File: config.mk
export PLATFORM = ihp-sg13g2
export DESIGN_NAME = pi_loop_filter
export DESIGN_NICKNAME = d
export VERILOG_FILES = /design/src/rtl/loop_filter_pkg.sv /design/src/rtl/lock_detector.sv /design/src/rtl/pi_loop_filter.sv
export SDC_FILE = /design/constraint.sdc
export NUM_CORES = 1
export LEC_CHECK = 0
export BUFFER_PORTS_ARGS = -buffer_cell sg13g2_buf_2
export CORE_ASPECT_RATIO = 2
export CORE_MARGIN = 18
export CORE_UTILIZATION = 40
export DETAILED_ROUTE_END_ITERATION = 10
export MAX_ROUTING_LAYER = Metal4
export PLACE_DENSITY_LB_ADDON = 0.15
export REMOVE_ABC_BUFFERS = 1
export SLEW_MARGIN = 0
export SYNTH_ARGS = -nofsm -noshare
export SYNTH_HDL_FRONTEND = slang
export SYNTH_SLANG_ARGS = --single-unit
File: constraint.sdc
create_clock -name gen_clk_i -period 15.9 [get_ports gen_clk_i]
set_input_delay 1.59 -clock gen_clk_i [delete_from_list [all_inputs] [get_ports gen_clk_i]]
set_output_delay 1.59 -clock gen_clk_i [all_outputs]
set_load 0.005 [all_outputs]
File: src/rtl/loop_filter_pkg.sv
// loop_filter_pkg: shared types and helpers for the ADPLL PI loop filter.
//   - lock_state_e : gear-shift FSM states (ACQUIRE, TRACK)
//   - calc_t       : wide signed scratch type for fixed-point arithmetic
//   - sat_signed   : clamp a value to the range of a w-bit signed number
//   - round_half_up: add half an LSB, then drop 'frac' fractional bits
//   - DEF_*        : default acquisition / tracking gain codes
package loop_filter_pkg;

    typedef enum logic {
        ACQUIRE = 1'b0,
        TRACK   = 1'b1
    } lock_state_e;

    // Wide enough for every intermediate at any sane parameterisation.
    // Synthesis trims the unused sign-extension bits.
    typedef logic signed [63:0] calc_t;

    // Kp has 2 fractional bits, Ki has 5.
    localparam logic [3:0] DEF_KP_ACQ = 4'b0100;    // 1.0
    localparam logic [5:0] DEF_KI_ACQ = 6'b001000;  // 0.25
    localparam logic [3:0] DEF_KP_TRK = 4'b0010;    // 0.5
    localparam logic [5:0] DEF_KI_TRK = 6'b000010;  // 0.0625

    function automatic calc_t sat_signed(input calc_t v, input int unsigned w);
        calc_t hi;
        calc_t lo;
        hi = (calc_t'(1) <<< (w - 1)) - calc_t'(1);
        lo = -hi - calc_t'(1);
        if (v > hi) return hi;
        if (v < lo) return lo;
        return v;
    endfunction

    function automatic calc_t round_half_up(input calc_t v, input int unsigned frac);
        if (frac == 0) return v;
        return (v + (calc_t'(1) <<< (frac - 1))) >>> frac;
    endfunction

endpackage

File: src/rtl/lock_detector.sv
// lock_detector: gear-shift lock FSM for the PI loop filter.
// Evaluates |error| of each valid sample against the lock/unlock thresholds
// and counts consecutive qualifying samples to move between ACQUIRE and TRACK.
// Ports:
//   gen_clk_i       loop clock
//   reset_i         asynchronous, active-high reset
//   sample_valid_i  error_i carries a sample to evaluate this cycle
//   error_i         signed phase error sample
//   locked_o        FSM is in TRACK
// Only built when LOOP_FILTER_GEAR_SHIFT_EN is defined; otherwise the file is
// empty so no orphan module appears in the default build.
`ifdef LOOP_FILTER_GEAR_SHIFT_EN
module lock_detector
    import loop_filter_pkg::*;
#(
    parameter int ERROR_WIDTH   = 8,
    parameter int LOCK_THRESH   = 2,
    parameter int LOCK_COUNT    = 16,
    parameter int UNLOCK_THRESH = 8,
    parameter int UNLOCK_COUNT  = 4
) (
    input  logic                          gen_clk_i,
    input  logic                          reset_i,
    input  logic                          sample_valid_i,
    input  logic signed [ERROR_WIDTH-1:0] error_i,
    output logic                          locked_o
);

    localparam int CNT_MAX = (LOCK_COUNT > UNLOCK_COUNT) ? LOCK_COUNT : UNLOCK_COUNT;
    localparam int CNT_W   = $clog2(CNT_MAX + 1);

    localparam logic [ERROR_WIDTH-1:0] LOCK_TH   = ERROR_WIDTH'(LOCK_THRESH);
    localparam logic [ERROR_WIDTH-1:0] UNLOCK_TH = ERROR_WIDTH'(UNLOCK_THRESH);
    localparam logic [CNT_W-1:0]       LOCK_N    = CNT_W'(LOCK_COUNT);
    localparam logic [CNT_W-1:0]       UNLOCK_N  = CNT_W'(UNLOCK_COUNT);

    lock_state_e      state_q, state_d;
    logic [CNT_W-1:0] cnt_q, cnt_d, cnt_inc;
    logic [ERROR_WIDTH-1:0] mag;

    // |e|, with the most-negative code mapped to the largest positive one.
    always_comb begin
        if (error_i == {1'b1, {(ERROR_WIDTH-1){1'b0}}})
            mag = {1'b0, {(ERROR_WIDTH-1){1'b1}}};
        else if (error_i[ERROR_WIDTH-1])
            mag = -error_i;
        else
            mag = error_i;
    end

    always_ff @(posedge gen_clk_i or posedge reset_i) begin
        if (reset_i) begin
            state_q <= ACQUIRE;
            cnt_q   <= '0;
        end else begin
            state_q <= state_d;
            cnt_q   <= cnt_d;
        end
    end

    always_comb begin
        state_d = state_q;
        cnt_d   = cnt_q;
        cnt_inc = cnt_q + 1'b1;
        if (sample_valid_i) begin
            case (state_q)
                ACQUIRE: begin
                    if (mag <= LOCK_TH) begin
                        if (cnt_inc == LOCK_N) begin
                            state_d = TRACK;
                            cnt_d   = '0;
                        end else begin
                            cnt_d = cnt_inc;
                        end
                    end else begin
                        cnt_d = '0;
                    end
                end
                TRACK: begin
                    if (mag > UNLOCK_TH) begin
                        if (cnt_inc == UNLOCK_N) begin
                            state_d = ACQUIRE;
                            cnt_d   = '0;
                        end else begin
                            cnt_d = cnt_inc;
                        end
                    end else begin
                        cnt_d = '0;
                    end
                end
                default: begin
                    state_d = ACQUIRE;
                    cnt_d   = '0;
                end
            endcase
        end
    end

    assign locked_o = (state_q == TRACK);

endmodule
`endif

File: src/rtl/pi_loop_filter.sv
// pi_loop_filter: ADPLL digital loop filter. Turns signed phase-error samples
// into a signed DCO control code through proportional + integral paths with
// a saturating, anti-windup integrator, output rounding and clipping.
// Build option: define LOOP_FILTER_GEAR_SHIFT_EN to enable the lock FSM and
// tracking gains; without it acquisition gains are always used and locked_o=0.
// Ports:
//   gen_clk_i, reset_i        loop clock, asynchronous active-high reset
//   error_valid_i, error_i    new signed phase-error sample
//   kp_acq_i, ki_acq_i        acquisition gains (unsigned fixed point)
//   kp_trk_i, ki_trk_i        tracking gains (unsigned fixed point)
//   freeze_i                  hold the integrator, P path stays active
//   dco_cc_o, dco_cc_valid_o  control code and its one-cycle update strobe
//   locked_o                  lock FSM is in TRACK
//   sat_o                     last output was clipped
// Pipeline: edge 0 captures sample+gains+freeze, edge 1 updates state/outputs.
module pi_loop_filter
    import loop_filter_pkg::*;
#(
    parameter int ERROR_WIDTH   = 8,
    parameter int DCO_CC_WIDTH  = 9,
    parameter int KP_WIDTH      = 4,
    parameter int KP_FRAC_WIDTH = 2,
    parameter int KI_WIDTH      = 6,
    parameter int KI_FRAC_WIDTH = 5,   // must be >= KP_FRAC_WIDTH
    parameter int ACC_WIDTH     = 16,
    parameter int LOCK_THRESH   = 2,
    parameter int LOCK_COUNT    = 16,
    parameter int UNLOCK_THRESH = 8,
    parameter int UNLOCK_COUNT  = 4
) (
    input  logic                           gen_clk_i,
    input  logic                           reset_i,
    input  logic                           error_valid_i,
    input  logic signed [ERROR_WIDTH-1:0]  error_i,
    input  logic        [KP_WIDTH-1:0]     kp_acq_i,
    input  logic        [KI_WIDTH-1:0]     ki_acq_i,
    input  logic        [KP_WIDTH-1:0]     kp_trk_i,
    input  logic        [KI_WIDTH-1:0]     ki_trk_i,
    input  logic                           freeze_i,
    output logic signed [DCO_CC_WIDTH-1:0] dco_cc_o,
    output logic                           dco_cc_valid_o,
    output logic                           locked_o,
    output logic                           sat_o
);

    localparam int STAGES  = 1;
    localparam int P_W     = ERROR_WIDTH + KP_WIDTH + 1;
    localparam int KIE_W   = ERROR_WIDTH + KI_WIDTH + 1;
    localparam int FRAC_SH = KI_FRAC_WIDTH - KP_FRAC_WIDTH;

    logic [STAGES:0]                vld_pipe_q;
    logic signed [ERROR_WIDTH-1:0]  err_q;
    logic [KP_WIDTH-1:0]            kp_q, kp_sel;
    logic [KI_WIDTH-1:0]            ki_q, ki_sel;
    logic                           frz_q;
    logic signed [ACC_WIDTH-1:0]    acc_q, acc_d;
    logic signed [DCO_CC_WIDTH-1:0] dco_q, dco_d;
    logic                           sat_q, sat_d;
    logic                           locked;

`ifdef LOOP_FILTER_GEAR_SHIFT_EN
    // The detector sees the captured sample, so lock changes on edge 1 and
    // the new gear applies to samples captured after that edge.
    lock_detector #(
        .ERROR_WIDTH   (ERROR_WIDTH),
        .LOCK_THRESH   (LOCK_THRESH),
        .LOCK_COUNT    (LOCK_COUNT),
        .UNLOCK_THRESH (UNLOCK_THRESH),
        .UNLOCK_COUNT  (UNLOCK_COUNT)
    ) u_lock (
        .gen_clk_i      (gen_clk_i),
        .reset_i        (reset_i),
        .sample_valid_i (vld_pipe_q[0]),
        .error_i        (err_q),
        .locked_o       (locked)
    );
    assign kp_sel = locked ? kp_trk_i : kp_acq_i;
    assign ki_sel = locked ? ki_trk_i : ki_acq_i;
`else
    logic unused_trk;
    assign unused_trk = ^{kp_trk_i, ki_trk_i};
    assign locked     = 1'b0;
    assign kp_sel     = kp_acq_i;
    assign ki_sel     = ki_acq_i;
`endif

    always_ff @(posedge gen_clk_i or posedge reset_i) begin
        if (reset_i) begin
            vld_pipe_q <= '0;
            err_q      <= '0;
            kp_q       <= '0;
            ki_q       <= '0;
            frz_q      <= 1'b0;
            acc_q      <= '0;
            dco_q      <= '0;
            sat_q      <= 1'b0;
        end else begin
            vld_pipe_q <= {vld_pipe_q[STAGES-1:0], error_valid_i};
            if (error_valid_i) begin
                err_q <= error_i;
                kp_q  <= kp_sel;
                ki_q  <= ki_sel;
                frz_q <= freeze_i;
            end
            if (vld_pipe_q[0]) begin
                acc_q <= acc_d;
                dco_q <= dco_d;
                sat_q <= sat_d;
            end
        end
    end

    logic signed [P_W-1:0]   p_prod;
    logic signed [KIE_W-1:0] kie_prod;
    calc_t kie, cand, sum, rnd, clip;

    always_comb begin
        // Gains are unsigned: a zero MSB makes them positive signed operands.
        p_prod   = err_q * $signed({1'b0, kp_q});
        kie_prod = err_q * $signed({1'b0, ki_q});
        // A frozen integrator contributes its held value only, so the output
        // is the P path plus the current integrator.
        kie  = frz_q ? calc_t'(0) : calc_t'(kie_prod);
        cand = sat_signed(calc_t'(acc_q) + kie, ACC_WIDTH);
        sum  = (calc_t'(p_prod) <<< FRAC_SH) + cand;
        rnd  = round_half_up(sum, KI_FRAC_WIDTH);
        clip = sat_signed(rnd, DCO_CC_WIDTH);

        sat_d = (clip != rnd);
        dco_d = DCO_CC_WIDTH'(clip);
        acc_d = ACC_WIDTH'(cand);
        // Anti-windup: stop integrating further into a clipped rail.
        if ((rnd > clip && kie > calc_t'(0)) || (rnd < clip && kie < calc_t'(0)))
            acc_d = acc_q;
    end

    assign dco_cc_o       = dco_q;
    assign dco_cc_valid_o = vld_pipe_q[STAGES];
    assign locked_o       = locked;
    assign sat_o          = sat_q;

endmodule

---- Word level (Yosys, flattened, before mapping) ----
Index checks and enable logic that the tools add are counted.
word-level totals
  register bits ........................... 47
  input port bits ......................... 32
  output and inout port bits .............. 12
  logic and storage cells ................. 42
cells by class
  $add $sub $neg .......................... 3
  multiply operators ...................... 2
  magnitude comparators ................... 8
  eq/ne operators ......................... 1
  mux-type cells .......................... 15
  bitwise gates (word level) .............. 1
  reduce and logical (&&, ||, !) cells .... 4
operator list
  operator                 count
  $mux W64                 9
  $add A16 B64 Y64         2
  $add A64 B6 Y64 const B  1
  $gt A59 B64 Y1           1
  $gt A64 B1 Y1 const B    1
  $gt A64 B16 Y1 const B   1
  $lt A59 B64 Y1           1
  $lt A64 B1 Y1 const B    1
  $lt A64 B16 Y1 const B   1
  $ne A64 B59 Y1           1
  $gt A59 B9 Y1 const B    1
  $lt A59 B9 Y1 const B    1
  $mul A8 B7 Y15           1
  $mul A8 B5 Y13           1
  $mux W1                  6
  $logic_and A1 B1 Y1      2
  $reduce_and A2 Y1        1
  $logic_or A1 B1 Y1       1
  $not A1 Y1               1

---- Longest topological paths before layout ----
Gate-level depths: netlist of run 1.
  depth after elaboration ................. 20
  mapped depth ............................ 39
  depth with buffers taken out ............ 27

---- Worst setup path before layout of run 1 ----
No wires, ideal clock.
  kind .................................... register -> register
  from .................................... register ki_q[2]
  to ...................................... register acc_q[11]
  setup time .............................. 123 ps
  arrival ................................. 4846 ps
  data required time ...................... 15777 ps
  path slack .............................. 10932 ps
  cell stages (with the launch flop) ...... 34
  buffers on the path ..................... 7
  period minus slack after synthesis ...... 4968 ps
  path through ............................ dfrbpq_1 buf_8 xor2_1 a21o_1 a21o_1 buf_4 a21o_1 nand3_1 nand2_1 xor2_1 mux2_1 and2_1 buf_2 a221oi_1 mux2_1 a221oi_1 a21oi_2 o21ai_1 xnor2_1 a221oi_1 o21ai_1 buf_1 o21ai_1 nand3_1 buf_1 a221oi_1 nand3_1 xor2_1 nand3_1 a21o_1 buf_4 a221oi_1 buf_4 mux2_1
on the way
  cells in the longest elaborated chain, start to end .. 20
  elaborated cells between the ends (all ways) .. 30
  those cells by class .................... add/sub: 3; mul: 1; order compare: 8; mux: 13; bitwise: 1; reduce/logical: 4
RTL lines
  item                                              RTL line               RTL
  from (decl)                                       pi_loop_filter.sv:54   logic [KI_WIDTH-1:0] ki_q, ki_sel;
  from (signal assigned)                            pi_loop_filter.sv:102  ki_q <= ki_sel;
  $mul A8 B7 Y15 (*)                                pi_loop_filter.sv:120  kie_prod = err_q * $signed({1'b0, ki_q});
  $mux W64 (*)                                      pi_loop_filter.sv:123  kie = frz_q ? calc_t'(0) : calc_t'(kie_prod);
  $add A16 B64 Y64                                  pi_loop_filter.sv:124  cand = sat_signed(calc_t'(acc_q) + kie, ACC_WIDTH);
  $lt A64 B16 Y1                                    loop_filter_pkg.sv:30  if (v < lo) return lo;
  $mux W1 (2 in a row)                              loop_filter_pkg.sv:30
  $mux W64                                          loop_filter_pkg.sv:31  return v;
  $mux W64                                          loop_filter_pkg.sv:30
  $add A16 B64 Y64                                  pi_loop_filter.sv:125  sum = (calc_t'(p_prod) <<< FRAC_SH) + cand;
  [2 not listed]                                    n/a
  $mux W1 (2 in a row)                              loop_filter_pkg.sv:30
  $mux W64                                          loop_filter_pkg.sv:31
  $mux W64                                          loop_filter_pkg.sv:30
  $gt A59 B64 Y1 or $lt A59 B64 Y1 (tied branches)  pi_loop_filter.sv:133  if ((rnd > clip && kie > calc_t'(0)) || (rnd < clip && kie < calc_t'(0)))
  $logic_and A1 B1 Y1                               pi_loop_filter.sv:133
  $logic_or A1 B1 Y1                                pi_loop_filter.sv:133
  $not A1 Y1 (no line)                              n/a
  $reduce_and A2 Y1 (no line)                       n/a
  to (signal assigned)                              pi_loop_filter.sv:94   acc_q <= '0;
  to (signal assigned)                              pi_loop_filter.sv:106  acc_q <= acc_d;
  to (decl)                                         pi_loop_filter.sv:56   logic signed [ACC_WIDTH-1:0] acc_q, acc_d;
Mark *: on every way between the ends. The rest lies on a longest branch, timed or not. The select of a mux whose other input is x is not followed.
A chain may end at the register's enable or synchronous reset.

---- Worst setup path after layout of run 1 ----
Ends and elaborated chain as after synthesis.

==> run summary, run 1 <==
Status = completed
Crit Path Max Fanout = 8
Critical Path AT = 7.11 ns
Fin util = 40.94%
Initial core utilization = 40.50%
Buffer and inverter count on the worst path = 4
Cells after Synth = 1332
Final Hold Violating Endpoints = 0
Cell Rows = 72
Clock Latency Late Sink = 0.18 ns
TritonCTS clock tree = done
CP Depth = 30
WHS = 0.2978 ns
DRT antenna net count = 0
# Taps = 0
Total number of vias = 9298
Reg2reg setup slack = 8.85 ns
Cell family with most CP delay = compound AO/OA/AOI/OAI gates
Die Y-Extent = 311.1 um
Remaining routing DRC violations = 0
Setup crit end = acc_q[11]
Detail Placement HPWL = 30980 um
Slowest stage delay, CP = 0.51 ns
Synth warn = 1
Hold-fix buffers at CTS = 0
Synth Area per Inst = 11.36 um2
Max-cap violations = 0
Max-fanout violation count = 0
NumNets Final = 1385
DR iter-0 viols = 789
Area delta synth->final = 1.091%
Mux contribution to synthesized area = 5.997%
Clk sinks = 47
Hold Crit Start = dco_cc_o[4]
Reg2Reg Depth = 30
Period utilisation layout = 44.33%
Startpoint types = flop
WL Metal3 = 11320 um
FF/Latch Area = 0.002302 mm2
Tot Pwr = 1.388 mW
Final GP Congestion = 0.6134
DIE AREA = 0.05398 mm2
CTS buffer count = 9
Multi-input logic area = 0.01151 mm2
Static Leak = 1409 nW
DR WL/cell = 27.02 um
Io pins = 44
Largest net degree at the start of global routing = 9
Post-synthesis cell area = 0.01513 mm2
Grt ovf = 0
Total wire length = 36530 um
Compound-Gate Fraction of Synth Area = 24.07%
N_diodes = 0
Fmax = 141.9 MHz
Largest family of logic cells by synthesized area = simple AND/OR/NAND/NOR gates
Final Setup Violations = 0
Crit path from = ki_q[2]
DRT Metal2 WL = 21830 um
Post-CTS setup buffers = 0
Seq/Total Area, Yosys = 15.22%
Pins over their slew limit = 0
Simple-Gate Fraction of Synth Area = 34.97%
XOR/XNOR share of the synthesized area = 11.03%
CTS Buffer Depth = 2
Capturing element type of the critical path = flop
Synth unique cells = 32
Pwr/cell area = 90.72 mW/mm2
Worst-path clk slew = 0.03 ns
# fillers = 2549
H-tree levels = 3
Metal4 wire length = 3383 um
Worst EP required = 15.96 ns
FF+latch count, synth = 47
TNS Setup = 0 ns
Max_slew headroom = 81.27%
Cts repair resizes = 0
RSZ-0062 raised after global routing = false
Layout Skew = 0.004488 ns
Fraction of layout cells with a size suffix above 1 = 3.328%
Input/output buffers = 32
Vias in the first global route = 8503
First-pass GRT wire length = 56690 um
Chip width = 173.5 um
Worst Hold Class = flop to flop
R2r endpoint = acc_q[11]
Vias/cell = 6.877
TritonRoute pass-1 iters = 5
Slowest CP cell = a221oi_1
Synth Flop Type = dfrbpq_1
Slew @ Worst Pin = 0.4695 ns
Initial antenna violation count = 0
Worst r2r src = ki_q[2]
Peak supply drop = 0.001462 V
WS Path Type = flop to flop
Total core area = 0.03736 mm2
Root buf cell = buf_8
Fin crit period = 7.048 ns
Tot GR Track Use = 12.55%
Most used cell, CP = a221oi_1
## synthesized netlist by cell type (39+ instances only)
cell type,instances,area [um2]
mux2_1,50,907.2
nor2_1,108,783.8
nand3_1,58,526.2
o21ai_1,130,1179
nand2b_1,51,462.7
inv_1,55,299.4
a21o_1,39,495.3
and2_1,55,499.0
dfrbpq_1,47,2302
xnor2_1,85,1234
a21oi_1,87,789.3
a22oi_1,47,509.9
nand2_1,153,1110
a221oi_1,44,638.7
buf_1,73,529.8
## flip-flops by register name (all words and copies together) (netlist names)
signal and cells:
ki_q 6, vld_pipe_q 2, frz_q 1, acc_q 16, dco_cc_o 9, kp_q 4, err_q 8, sat_o 1
## power by group
| group | internal [mW] | switching (mW) |
|---|---|---|
| logic | 0.426 | 0.661 |
| registers | 0.204 | 0.0215 |
| clock network | 0.0418 | 0.0312 |
## how the worst min path moves through the flow
stage / to / cells past startpoint
floorplan: dco_cc_o[4] / 2
global placement: dco_cc_o[1] / 2
detailed placement: dco_cc_o[1] / 2
CTS: dco_cc_o[1] / 2
global route: dco_cc_o[3] / 2
finish: dco_cc_o[4] / 2
## stage by stage
step	instances	setup slack, ns	instance area [um2]
floorplan	1218	9.907	14120
global route	1352	8.144	15300
finish	1352	8.852	15300
detailed placement	1342	8.813	15080
CTS	1352	8.802	15300
global placement	1342	8.894	15080
## layout make-up
class                      count  area share, %
tie                            1        0.04745
multi-input combinational   1115          75.25
sequential                    47          15.05
timing repair buffer         124          6.263
inverter                      55          1.957
clock buffer                   9          1.388
clock inverter                 1        0.03559
## layout by cell type, fill, tap and decap left out, types with 44 or more instances in the layout
| cell | count |
|---|---|
| inv_1 | 56 |
| o21ai_1 | 130 |
| xnor2_1 | 85 |
| nand3_1 | 58 |
| dfrbpq_1 | 47 |
| a22oi_1 | 47 |
| a21oi_1 | 87 |
| nand2_1 | 153 |
| and2_1 | 55 |
| nor2_1 | 108 |
| mux2_1 | 50 |
| a221oi_1 | 44 |
| nand2b_1 | 51 |
| buf_1 | 92 |
## cells by family (layout without fill, tap and decap cells)
kind of cell | Yosys count | count (layout)
flops | 47 | 47
simple gates | 601 | 601
compound gates | 349 | 349
other cells | 1 | 1
mux | 50 | 50
buf+inv | 169 | 189
xor+xnor | 115 | 115
## tightest hold or removal path: stages (launching register included)
cell and delay, ns:
dfrbpq_1 0.17, inv_1 0.03, a22oi_1 0.06
## layer usage
layer / track usage [%] / part of all wire, % / vias to the layer above
Metal5: - / 0 / -
Metal4: 1.193 / 9.3 / 0
Metal2: 27.47 / 60 / 4227
Metal3: 9.823 / 31 / 353
Metal1: - / - / 4718
Power figures use the tool's default switching activity.
==> run 2: changes to the inputs <==
==> constraint.sdc (replaced) <==
create_clock -name gen_clk_i -period 6 [get_ports gen_clk_i]
set_input_delay 0.6 -clock gen_clk_i [delete_from_list [all_inputs] [get_ports gen_clk_i]]
set_output_delay 0.6 -clock gen_clk_i [all_outputs]
set_load 0.005 [all_outputs]
==> run 2 against run 1 <==
Net effect: setup slack got worse by 8.4 ns; fmax increased by 26%; sequential share of layout area decreased by 0.84 points; sequential power increased to 2.7 times the previous value; register-to-register slack got worse by 8.4 ns; cell count increased by 8.1%; hold slack about the same; total power increased to 2.9 times the previous value; die area unchanged; largest cell class unchanged; highest routed layer unchanged.
==> run summary, run 2 (synthesis gave the netlist of run 1 again) <==
Max-cap violations = 0
Hold-fix buffers at CTS = 0
Grt ovf = 0
Metal2 Use GR = 28.59%
Clk sinks = 47
Placement Cell Area = 0.01574 mm2
Max FFs per register = 16
Flop pwr share = 14.9%
Crit Path Max Fanout = 8
Total core area = 0.03736 mm2
Worst Hold Class = flop to flop
Max_slew headroom = 84.56%
Final Hold Violating Endpoints = 0
Remaining routing DRC violations = 0
Io pins = 44
Largest net degree at the start of global routing = 9
Total wire length = 38160 um
Clock network fraction of total power = 5.1%
Initial antenna violation count = 0
Commonest cells after routing, fill and taps aside = buf_1, nand2_1, o21ai_1
Fin crit period = 5.577 ns
Vias in the first global route = 8719
Most common cell after layout, fill and taps aside = buf_1
DRT antenna net count = 0
Combinational power share = 80.1%
GRT busiest layer = Metal2
N_diodes = 0
Final Setup Violations = 0
DR iter-0 viols = 932
GRT Metal4 Usage = 1.160%
WS Path Type = flop to flop
Slowest stage delay, CP = 0.32 ns
Chip width = 173.5 um
Net switching power = 1.995 mW
Fmax = 179.3 MHz
Metal3 Use GR = 10.09%
Design area = 0.01625 mm2
Die Y-Extent = 311.1 um
Input/output buffers = 32
CTS Buffer Depth = 2
Non-filler instance count after layout = 1462
Status = completed
NumNets Final = 1495
Static Leak = 1358 nW
Critical Path AT = 5.64 ns
Capturing element type of the critical path = flop
Worst EP required = 6.06 ns
Worst-path clk slew = 0.03 ns
CTS buffer count = 9
Max-fanout violation count = 0
Layout Skew = 0.008007 ns
Pins over their slew limit = 0
Internal Power = 2.047 mW
Period utilisation layout = 92.95%
Slowest CP cell = dfrbpq_1
DR WL/cell = 26.10 um
Slew @ Worst Pin = 0.3873 ns
TritonCTS clock tree = done
Peak supply drop = 0.01082 V
Area delta synth->final = 7.423%
Fraction of layout cells with a size suffix above 1 = 5.540%
Tot GR Track Use = 12.99%
Tot Pwr = 4.043 mW
# Taps = 0
Root buf cell = buf_8
Cell Rows = 72
First-pass GRT wire length = 58440 um
DIE AREA = 0.05398 mm2
Final GP Congestion = 0.6156
H-tree levels = 3
TritonRoute pass-1 iters = 5
Biggest register = acc_q
Clock Latency Late Sink = 0.18 ns
Total number of vias = 9792
Startpoint types = flop
Sw Share = 49.34%
Detail Placement HPWL = 32100 um
Pwr/cell area = 248.8 mW/mm2
TNS Setup = 0 ns
Initial core utilization = 40.50%
Cells after DPL = 1420
Vias/cell = 6.698
==> run 2: metal layers <==
| metal | wire, um | vias up |
|---|---|---|
| Metal4 | 3797 | 0 |
| Metal3 | 11760 | 422 |
| Metal1 | - | 4944 |
| Metal5 | 0 | - |
| Metal2 | 22600 | 4426 |
==> run 2: area by class of cell <==
type | instances | area [um2]
Multi-Input combinational cell | 1115 | 11530
Clock buffer | 9 | 212.3
Fill cell | 2532 | 21110
Sequential cell | 47 | 2310
Tie cell | 1 | 7.258
Timing Repair Buffer | 234 | 1891
Clock inverter | 1 | 5.443
Inverter | 55 | 301.2
==> run 2: metrics by stage <==
step	hold WS [ns]	utilization [%]	worst slack [ns]
2_1_floorplan	0.2861	-	0.007327
3_3_place_gp	0.2878	42.12	0.3532
3_5_place_dp	0.2922	42.12	0.2307
4_1_cts	0.3015	42.71	0.2038
5_1_grt	0.3223	43.50	-0.06095
6_report	0.2979	43.50	0.4228
==> run 2: worst max-delay path, delay by kind of cell, from the launching register on <==
kind | cells | cell delay, ns
xor gates and xnor gates | 4 | 0.66
and+or+nand+nor | 7 | 1.00
buffers and inverters | 6 | 0.71
DFF | 1 | 0.32
muxes | 3 | 0.63
AOI/OAI and AO/OA | 12 | 2.14
==> run 2: power groups by stage <==
stage	registers, mW	clock network, mW	logic, mW
after global routing	0.612	0.223	3.59
after floorplan	0.607	0	2.12
after detailed placement	0.606	0	3.14
after global placement	0.605	0	3.11
after CTS	0.602	0.211	3.15
final	0.602	0.205	3.24
==> run 2: worst paths after layout <==
path                              from     endpoint  slack (ns)  depth (start not counted)
setup / recovery              err_q[2]     acc_q[9]        0.42                         32
hold / removal             dco_cc_o[2]  dco_cc_o[2]        0.30                          2
setup reg to reg              err_q[2]     acc_q[9]        0.42                         32
hold reg to reg            dco_cc_o[2]  dco_cc_o[2]        0.30                          2
max in group asynchronous      reset_i    acc_q[10]        4.54                          5
min in group asynchronous      reset_i  dco_cc_o[5]        0.77                          2
==> run 2: what timing repair did <==
action,4_1_cts,5_1_grt
setup endpoints to repair,0,25
setup buffers,0,32
resized for setup,0,11
==> run 3: changes to the inputs <==
--- a/config.mk
+++ b/config.mk
@@ -8,7 +8,7 @@
 export BUFFER_PORTS_ARGS = -buffer_cell sg13g2_buf_2
 export CORE_ASPECT_RATIO = 2
 export CORE_MARGIN = 18
-export CORE_UTILIZATION = 40
+export CORE_UTILIZATION = 34
 export DETAILED_ROUTE_END_ITERATION = 10
 export MAX_ROUTING_LAYER = Metal4
 export PLACE_DENSITY_LB_ADDON = 0.15
==> constraint.sdc (replaced) <==
create_clock -name gen_clk_i -period 4.8 [get_ports gen_clk_i]
set_input_delay 0.48 -clock gen_clk_i [delete_from_list [all_inputs] [get_ports gen_clk_i]]
set_output_delay 0.48 -clock gen_clk_i [all_outputs]
set_load 0.005 [all_outputs]
==> run 3 against run 2 <==
Net effect: the flow now finishes with violations (setup timing); via count increased by 13%; non-clock buffer count increased by 376; cell count increased by 26%; sequential power increased by 25%; first-iteration DRC count decreased by 13%; hold slack got worse by 0.0026 ns; largest power group unchanged.
==> run summary, run 3 (synthesis gave the netlist of run 1 again) <==
Max FFs per register = 16
Startpoint types = flop
Vias in the first global route = 9968
Worst EP required = 4.85 ns
Max_slew headroom = 85.39%
NumNets Final = 1871
TritonCTS clock tree = done
TritonRoute pass-1 iters = 5
Total number of vias = 11.07k
Initial antenna violation count = 0
Final Setup Violations = 25
Worst-path clk slew = 0.02 ns
Slowest stage delay, CP = 0.23 ns
Slowest CP cell = dfrbpq_2
N_diodes = 0
H-tree levels = 3
DR iter-0 viols = 807
Crit Path Max Fanout = 8
Clock Latency Late Sink = 0.17 ns
First-pass GRT wire length = 65350 um
Commonest cells after routing, fill and taps aside = buf_1, nand2_1, o21ai_1
Pins over their slew limit = 0
Most common cell after layout, fill and taps aside = buf_1
Fin crit period = 5.210 ns
Grt ovf = 0
DRT Metal2 WL = 25060 um
Detail Placement HPWL = 35900 um
# Taps = 0
CTS Buffer Depth = 2
Area delta synth->final = 32.01%
Max-fanout violation count = 0
WS Path Type = flop to flop
Tot Pwr = 6.208 mW
Final GP Congestion = 0.5594
Status = complete, but fails checks
# fillers = 2967
Initial core utilization = 34.49%
WHS Path Cells = 2
Remaining routing DRC violations = 0
Fraction of layout cells with a size suffix above 1 = 11.37%
Io pins = 44
Pwr/cell area = 310.8 mW/mm2
Fmax = 191.9 MHz
Reg2reg setup slack = -0.41 ns
WL Metal3 = 12790 um
Cell Rows = 78
TNS Setup = -8.385 ns
Failing checks = setup timing
Critical Path AT = 5.26 ns
Total core area = 0.04387 mm2
Largest net degree at the start of global routing = 9
Clk sinks = 47
Max-cap violations = 0
Static Leak = 1558 nW
WHS = 0.2954 ns
DIE AREA = 0.06191 mm2
Metal4 wire length = 4645 um
DR WL/cell = 23.12 um
Worst Hold Class = flop to flop
Total wire length = 42500 um
Slew @ Worst Pin = 0.3662 ns
Tot GR Track Use = 12.63%
CP Depth = 36
Root buf cell = buf_16
Buffer and inverter count on the worst path = 9
Final Hold Violating Endpoints = 0
Input/output buffers = 32
CTS buffer count = 9
Reg2Reg Depth = 36
Capturing element type of the critical path = flop
DRT antenna net count = 0
Cell family with most CP delay = compound AO/OA/AOI/OAI gates
Die Y-Extent = 334.3 um
Vias/cell = 6.022
Chip width = 185.2 um
Peak supply drop = 0.006590 V
Hold-fix buffers at CTS = 0
Layout Skew = 0.004904 ns
Biggest register = acc_q
RSZ-0062 raised after global routing = true
DR top layer = Metal4
Period utilisation layout = 108.5%
Most used cell, CP = a221oi_1
Fin worst setup slack = -0.4099 ns
-- run 3: final timing paths --
| path | from | to |
|---|---|---|
| setup reg to reg | ki_q[2] | acc_q[8] |
| setup / recovery | ki_q[2] | acc_q[8] |
| hold reg to reg | dco_cc_o[2] | dco_cc_o[2] |
| max in group asynchronous | reset_i | acc_q[8] |
| min in group asynchronous | reset_i | dco_cc_o[1] |
| hold / removal | dco_cc_o[2] | dco_cc_o[2] |
-- run 3: worst register-to-register path, delay by kind of cell (launching register included) --
kind	cells	stage delay [ns]
buffers and inverters	9	1.04
DFF	1	0.23
muxes	3	0.51
xor gates and xnor gates	6	0.89
and+or+nand+nor	6	0.82
AOI/OAI and AO/OA	12	1.59
-- run 3: where the power goes --
group	switching (mW)	internal (mW)	total (mW)
combinational	2.61	2.44	5.05
sequential	0.0705	0.681	0.751
clock	0.128	0.273	0.402
-- run 3: cell type report --
type,instances,area [um2],area share (%)
Clock inverter,1,5.443,0.02725
Inverter,55,303.0,1.517
Clock buffer,9,408.2,2.044
Multi-Input combinational cell,1115,11700,58.58
Timing Repair Buffer,610,5233,26.20
Tie cell,1,7.258,0.03634
Sequential cell,47,2317,11.60
-- run 3: what timing repair did --
| item | CTS | global route |
|---|---|---|
| gates cloned | 0 | 0 |
| setup buffers | 55 | 33 |
| endpoints found under the hold margin | 0 | 0 |
| resized for setup | 61 | 41 |
| pin swaps | 75 | 69 |
| endpoints found under the setup margin | 26 | 26 |
-- run 3: layer usage --
| layer | vias up | global-route usage (%) |
|---|---|---|
| Metal3 | 462 | 9.848 |
| Metal2 | 4911 | 27.82 |
| Metal4 | 0 | 0.9029 |
| Metal1 | 5695 | - |
| Metal5 | - | - |
-- run 3: metrics by stage --
stage / setup WS, ns / utilization [%] / cells / instance area [um2]
after floorplan: -1.193 / - / 1218 / 14120
after global placement: -0.4413 / 42.05 / 1748 / 18450
after detailed placement: -0.5240 / 42.05 / 1748 / 18450
after CTS: -0.2731 / 44.59 / 1811 / 19560
after global routing: -0.7849 / 45.53 / 1838 / 19970
final: -0.4099 / 45.53 / 1838 / 19970
